<file path="config.mk">
export PLATFORM = ihp-sg13g2
export DESIGN_NAME = register_file_mp
export DESIGN_NICKNAME = d
export VERILOG_FILES = /design/src/rtl/regfile_pkg.sv /design/src/rtl/regfile_scoreboard.sv /design/src/rtl/register_file_mp.sv
export SDC_FILE = /design/constraint.sdc
export NUM_CORES = 2
export LEC_CHECK = 0
export BUFFER_PORTS_ARGS = -buffer_cell sg13g2_buf_2
export CAP_MARGIN = 30
export CORE_MARGIN = 20
export CORE_UTILIZATION = 50
export DETAILED_ROUTE_END_ITERATION = 8
export PLACE_DENSITY = 0.66
export SYNTH_ARGS = -nofsm -noshare
export SYNTH_HDL_FRONTEND = slang
export SYNTH_SLANG_ARGS = --single-unit
</file>
<file path="constraint.sdc">
create_clock -name clk -period 1.3 [get_ports clk]
set_input_delay 0.065 -clock clk [delete_from_list [all_inputs] [get_ports clk]]
set_output_delay 0.065 -clock clk [all_outputs]
set_load 0.05 [all_outputs]
</file>
<file path="src/rtl/regfile_pkg.sv">
// Shared defaults, index helper and constants for the multi-port register file.
package regfile_pkg;

    localparam int WIDTH_DEF    = 32;
    localparam int DEPTH_DEF    = 32;
    localparam int NUM_READ_DEF = 2;

    // Address width for a given depth; a depth of 1 would give 0, so floor at 1.
    function automatic int addr_w(input int depth);
        return (depth > 1) ? $clog2(depth) : 1;
    endfunction

    localparam int AW_DEF = addr_w(DEPTH_DEF);

    typedef logic [AW_DEF-1:0] reg_idx_t;

    localparam int       ZERO_REG     = 0;
    localparam reg_idx_t ZERO_REG_IDX = reg_idx_t'(ZERO_REG);

endpackage

</file>
<file path="src/rtl/regfile_scoreboard.sv">
// Pending-write scoreboard: one bit per register, set by decode reservations,
// cleared by writeback or flush; exposes per-read-port pending lookups and busy_any.
module regfile_scoreboard
    import regfile_pkg::*;
#(
    parameter int DEPTH    = DEPTH_DEF,
    parameter int NUM_READ = NUM_READ_DEF,
    parameter int AW       = addr_w(DEPTH)
) (
    input  logic                   clk,
    input  logic                   rst,
    input  logic                   i_resv_valid,
    input  logic [AW-1:0]          i_resv_addr,
    input  logic                   i_clr_valid,
    input  logic [AW-1:0]          i_clr_addr,
    input  logic                   i_flush,
    input  logic [NUM_READ*AW-1:0] i_lookup_addr,
    output logic [NUM_READ-1:0]    o_pending,
    output logic                   o_busy_any
);

    logic [DEPTH-1:0] r_pending;
    logic [DEPTH-1:0] w_pending_nxt;

    // Clear first so a same-cycle reservation of the written register wins;
    // flush then overrides any reservation.
    always_comb begin
        w_pending_nxt = r_pending;
        if (i_clr_valid && (i_clr_addr != AW'(ZERO_REG)))
            w_pending_nxt[i_clr_addr] = 1'b0;
        if (i_flush)
            w_pending_nxt = '0;
        else if (i_resv_valid && (i_resv_addr != AW'(ZERO_REG)))
            w_pending_nxt[i_resv_addr] = 1'b1;
    end

    always_ff @(posedge clk) begin
        if (!rst)
            r_pending <= '0;
        else
            r_pending <= w_pending_nxt;
    end

    for (genvar p = 0; p < NUM_READ; p++) begin : g_lookup
        assign o_pending[p] = r_pending[i_lookup_addr[p*AW +: AW]];
    end

    assign o_busy_any = |r_pending;

endmodule

</file>
<file path="src/rtl/register_file_mp.sv">
// Parametrised multi-read-port register file with pending-write scoreboard.
// Optional same-cycle write-to-read bypass when REGFILE_BYPASS_EN is defined.
module register_file_mp
    import regfile_pkg::*;
#(
    parameter int WIDTH    = WIDTH_DEF,
    parameter int DEPTH    = DEPTH_DEF,
    parameter int NUM_READ = NUM_READ_DEF,
    localparam int AW      = addr_w(DEPTH)
) (
    input  logic                      clk,
    input  logic                      rst,
    input  logic [NUM_READ*AW-1:0]    rs_addr,
    output logic [NUM_READ*WIDTH-1:0] rs_data,
    output logic [NUM_READ-1:0]       rs_ready,
    input  logic [AW-1:0]             rd_addr,
    input  logic [WIDTH-1:0]          write_data,
    input  logic                      regWrite,
    input  logic                      resv_valid,
    input  logic [AW-1:0]             resv_addr,
    input  logic                      flush,
    output logic                      busy_any
);

    logic [WIDTH-1:0]    r_regs [DEPTH];
    logic                w_wr_en;
    logic [NUM_READ-1:0] w_pending;

    assign w_wr_en = regWrite && (rd_addr != AW'(ZERO_REG));

    // Register 0 is never written, so reset alone keeps it at zero.
    always_ff @(posedge clk) begin
        if (!rst) begin
            for (int i = 0; i < DEPTH; i++)
                r_regs[i] <= '0;
        end else if (w_wr_en) begin
            r_regs[rd_addr] <= write_data;
        end
    end

    regfile_scoreboard #(
        .DEPTH    (DEPTH),
        .NUM_READ (NUM_READ),
        .AW       (AW)
    ) u_scoreboard (
        .clk           (clk),
        .rst           (rst),
        .i_resv_valid  (resv_valid),
        .i_resv_addr   (resv_addr),
        .i_clr_valid   (w_wr_en),
        .i_clr_addr    (rd_addr),
        .i_flush       (flush),
        .i_lookup_addr (rs_addr),
        .o_pending     (w_pending),
        .o_busy_any    (busy_any)
    );

    for (genvar p = 0; p < NUM_READ; p++) begin : g_rd
        logic [AW-1:0] w_addr;
        logic          w_zero;
        assign w_addr = rs_addr[p*AW +: AW];
        assign w_zero = (w_addr == AW'(ZERO_REG));
`ifdef REGFILE_BYPASS_EN
        // Writeback to the same register completes the hazard this cycle.
        logic w_byp;
        assign w_byp = w_wr_en && (rd_addr == w_addr);
        assign rs_data[p*WIDTH +: WIDTH] = w_zero ? '0 :
                                           w_byp  ? write_data : r_regs[w_addr];
        assign rs_ready[p] = w_zero | w_byp | ~w_pending[p];
`else
        assign rs_data[p*WIDTH +: WIDTH] = w_zero ? '0 : r_regs[w_addr];
        assign rs_ready[p] = w_zero | ~w_pending[p];
`endif
    end

endmodule

</file>
After elaboration in Yosys (flattened, before gate mapping)
Memories as Yosys holds them, arrays and structs flattened.
Cells that the tools add are included.
{"block": "totals", "input_bits": 57, "elab_cells": 47, "output_inout_bits": 67, "ram_bits": 1024, "regBits": 32, "memories": 1}
{"memory": "r_regs", "words": 32, "width": 32, "rd": 2, "rd_clocked_by_memory_dff": 0, "write_ports": 32, "line_no": "register_file_mp.sv:25", "text": "logic [WIDTH-1:0] r_regs [DEPTH];"}
{"block": "classes", "bitwise_logic": 8, "muxes": 19, "n_reduce_logical": 12, "order_cmp": 6}
{"op": "$mux 32", "count": 5}
{"op": "$reduce_or 32->1", "count": 2}
{"op": "$and 32x32->32", "count": 1}
{"op": "$not 32->32", "count": 1}
{"op": "$or 32x32->32", "count": 1}
{"op": "$lt 5x6->1 const B", "count": 4}
{"op": "$bmux 1 s5", "count": 2}
{"op": "$demux 1 s5", "count": 2}
{"op": "$ge 5x1->1 const B", "count": 2}
{"op": "$logic_not 5->1", "count": 2}
{"op": "$reduce_bool 5->1", "count": 2}
{"op": "$mux 1", "count": 9}
{"op": "$logic_and 1x1->1", "count": 5}
{"op": "$mux 5", "count": 1}
{"op": "$not 1->1", "count": 3}
{"op": "$or 1x1->1", "count": 2}
{"op": "$reduce_or 2->1", "count": 1}

Longest topological paths before layout
{"block": "depth", "depth_word": 9, "ltp_mapped": 10, "ltp_nobuf": 5}

Hierarchy
A second synthesis with hierarchy kept.
{"block": "unflattened", "cells_unflattened": 6178, "hier_area_um2": 113257.2}
{"mod": "register_file_mp", "cells_per_inst": 5924, "seq_area_each_um2": 48596.9, "area_per_inst_um2": 109301.8, "instances": 1}
{"mod": "regfile_scoreboard", "cells_per_inst": 254, "seq_area_each_um2": 1518.7, "area_per_inst_um2": 3955.4, "instances": 1}

Least setup slack after synthesis
Ideal clock, no wire load.
{"block": "synth_timing", "path_type": "input port to output port", "startpoint": "input rs_addr[5]", "endpoint": "output rs_data[61]", "path_buffers": 3, "path_stages": 7, "required_ps": 1235, "t_arrival_ps": 1252, "setup_slack_ps": -17, "path_cell_list": "buf_8 > buf_4 > buf_4 > a221oi_1 > nor4_2 > nor2_1 > a221oi_1"}
{"block": "synth_via", "elab_chain_cells": 2, "word_cells_on_any_way": 3, "cone_classes": "1 x mux; 1 x reduce/logical; 1 x memory"}
{"element": "from (decl)", "line_no": "register_file_mp.sv:13", "text": "input logic [NUM_READ*AW-1:0] rs_addr,"}
{"element": "$mem_v2 32x32 or $logic_not 5->1 (tied branches)"}
{"element": "$mux 32 *", "line_no": "register_file_mp.sv:71", "text": "assign rs_data[p*WIDTH +: WIDTH] = w_zero ? '0 : r_regs[w_addr];"}
{"element": "to (decl)", "line_no": "register_file_mp.sv:14", "text": "output logic [NUM_READ*WIDTH-1:0] rs_data,"}
Every way passes the cells marked *; elsewhere a longest branch is shown, timed or not.

==> flow_summary.yaml <==
power_and_ir_drop:
  internal-power_uw: 66300
  p_leak_uw: 6.36
  ir_worst_vdd_v: 0.0353
  switching_share_pct: 17.1
  pwr-share-comb_pct: 8.4
  power.share.sequential_pct: 53.9
  p_sw_uw: 13700
  clockPowerShare_pct: 37.7
  powerDensity_nw_per_um2: 565
global_routing:
  grt_overflow_total: 0
  first_global_vias: 47600
  antenna_found_initial: 3
  grt_pass1_wl_mm: 408
  grtUsageTotal_pct: 13.6
  grt_max_degree: 17
sta:
  skew_ns: 0
  fin_crit_sh_pct: 131
  setup_viol: 86
  drv_fanout: 1
  setup_tns_ns: -12.61
  tightestPinTransition_ns: 0.529
  drv_slew: 0
  fin_ws_ns: -0.402
  slew_headroom_pct: 78.9
  rsz0062_at_grt: "yes"
  fmax_mhz: 587
  hold_viol_final: 0
  min_period_ns: 1.70
critical_path:
  critPathArrivalTime_ns: 1.64
  worstPathRequired_ns: 1.24
  r2r-start: "u_scoreboard.r_pending[3]"
  cp_max_fo: 3
  critPathKind: "reg -> out"
  startpoint_type: "register"
  end_kind: "output port"
  ff2ff_setup_slack_ns: 0.44
  crit_start: "r_regs[26][5]"
route:
  drt_wl_total_mm: 286
  via_per_inst: 6.42
  drtIter0Drc: 3017
  dr.pass1.iters: 5
  postRouteAntennaNets: 0
  vias: 46400
  routedWlPerCell_um: 39.6
  drc_errors: 0
hold_path:
  hold_start: "regWrite"
  hp-class: "in -> reg"
cts:
  clock_latency_ns: 0.41
  cts_root_buf: "buf_16"
  htreeDepth: 5
  cts_sinks: 1023
  cts_buffers: 177
  cts_tree: "done"
  cts_buffer_depth: 4
  clkSlewWorstSetupHoldPaths_ns: 0.02
cells_and_area:
  final_cells: 7222
  mostFrequentLayoutCells: "mux2_1 (1063), tiehi (1023), and2_1 (870)"
  fin_nets: 7280
  layout-drive-gt1-share_pct: 19.3
  layout_commonest_cell: "mux2_1"
  multi_input_area_um2: 54900
  fill_cells: 10500
  syn_to_final_growth_pct: 25.3
  antenna_cells: 0
  seq_area_um2: 50700
synth:
  ys_warn_count: 1
  yosysUniqueCellTypes: 33
  synth-main-ff-cell: "dfrbpq_1"
  synth-seq-cells: 1023
  synthesis.area_um2: 113000
  yosysSeqAreaShare_pct: 44.4
  synthCells: 5219
  avgSynthCellArea_um2: 21.6
die:
  row_count: 125
  core_um2: 224000
  start_util_pct: 50.4
  io_pins: 124
  die_area_um2: 266000
  die_y_um: 515
  num_tap_cells: 0
  die_w_um: 515
place:
  placed_cells: 6913
  hpwlAfterDp_mm: 220
  portBuffers: 123
  place_congestion: 0.535
outcome:
  violations: "fanout limit, setup timing"
  status: "finished, violations left"
flow_run:
  maxCapViolCount: 0
[sequential cells by signal, summed over array words and instances, names as in the netlist]
signal,cells
r_regs,992
u_scoreboard.r_pending,31
[area by class of cell]
class                   count  share of cell area, %
tie cells                1023                   5.25
multi-input cells        3553                   38.8
inverters                  20                 0.0795
clock inverters             1                0.00385
flip-flops and latches   1023                   35.8
repair buffers           1425                   14.4
clock buffers             177                   5.67
[synth_stat cells (62+ instances only)]
library cell	count	area, µm²
a221oi_1	91	1320
a22oi_1	92	998
and2_1	871	7900
buf_1	215	1560
buf_2	143	1300
buf_4	116	1680
buf_8	140	3300
dfrbpq_1	1023	50100
mux2_1	1069	19400
mux4_1	433	16500
nand2_1	404	2930
nand2b_1	62	562
nor2_1	69	501
o21ai_1	245	2220
[kinds of logic (layout without fill, tap and decap cells)]
logic type      count (synthesis)  after routing  share of synthesized area, %
compound gates                507            507                          4.72
buf+inv                       642           1623                          7.37
simple gates                 1544           1544                          11.8
mux                          1502           1502                          31.8
other cells                     1           1023                       0.00643
flops                        1023           1023                          44.4
[through the flow]
stage / utilization, % / power [µW] / setup slack (ns) / cell area [µm²] / hold slack (ns)
2_1_floorplan: - / 47400 / 0.00624 / 120000 / 0.259
3_3_place_gp: 57.9 / 49600 / -0.550 / 130000 / 0.294
3_5_place_dp: 57.9 / 49700 / -0.532 / 130000 / 0.300
4_1_cts: 62.9 / 79700 / -0.527 / 141000 / 0.00296
5_1_grt: 63.1 / 81400 / -0.593 / 142000 / 0.0147
6_report: 63.1 / 80000 / -0.402 / 142000 / 0.110
[power by group through the flow]
stage          Combinational [µW]  Sequential, µW  Clock, µW
2_1_floorplan                4100           43300          0
3_3_place_gp                 6250           43400          0
3_5_place_dp                 6290           43400          0
4_1_cts                      6560           43100      30100
5_1_grt                      7030           43100      31300
6_report                     6680           43100      30200
[worst paths after layout]
check,to,cells after the start
worst max register to register,u_scoreboard.r_pending[3],3
worst min register to register,r_regs[1][9],2
worst min-delay path,u_scoreboard.r_pending[1],5
worst max-delay path,rs_data[5],6
[metal layers]
layer   global-route usage [%]  up-vias  wire length, µm
Metal1                       -    23000                -
Metal2                    32.2    22000           144000
Metal3                    22.6     1403           131000
Metal5                       0        -              258
Metal4                   0.429       17            10900
[repair_timing]
| action | CTS | global route |
|---|---|---|
| resized for setup | 458 | 104 |
| setup buffers | 68 | 26 |
| hold buffers | 48 | 0 |
| setup endpoints to repair | 67 | 73 |
| hold endpoints to repair | 241 | 0 |
| pin swaps | 126 | 72 |
[worst max-delay path: stages, from the launching register on]
cell      delay, ns
dfrbpq_2       0.20
mux4_1         0.17
mux2_1         0.10
nand2_2        0.06
a22oi_1        0.42
buf_8          0.19
buf_16         0.08
(Power assumes the default switching activity.)
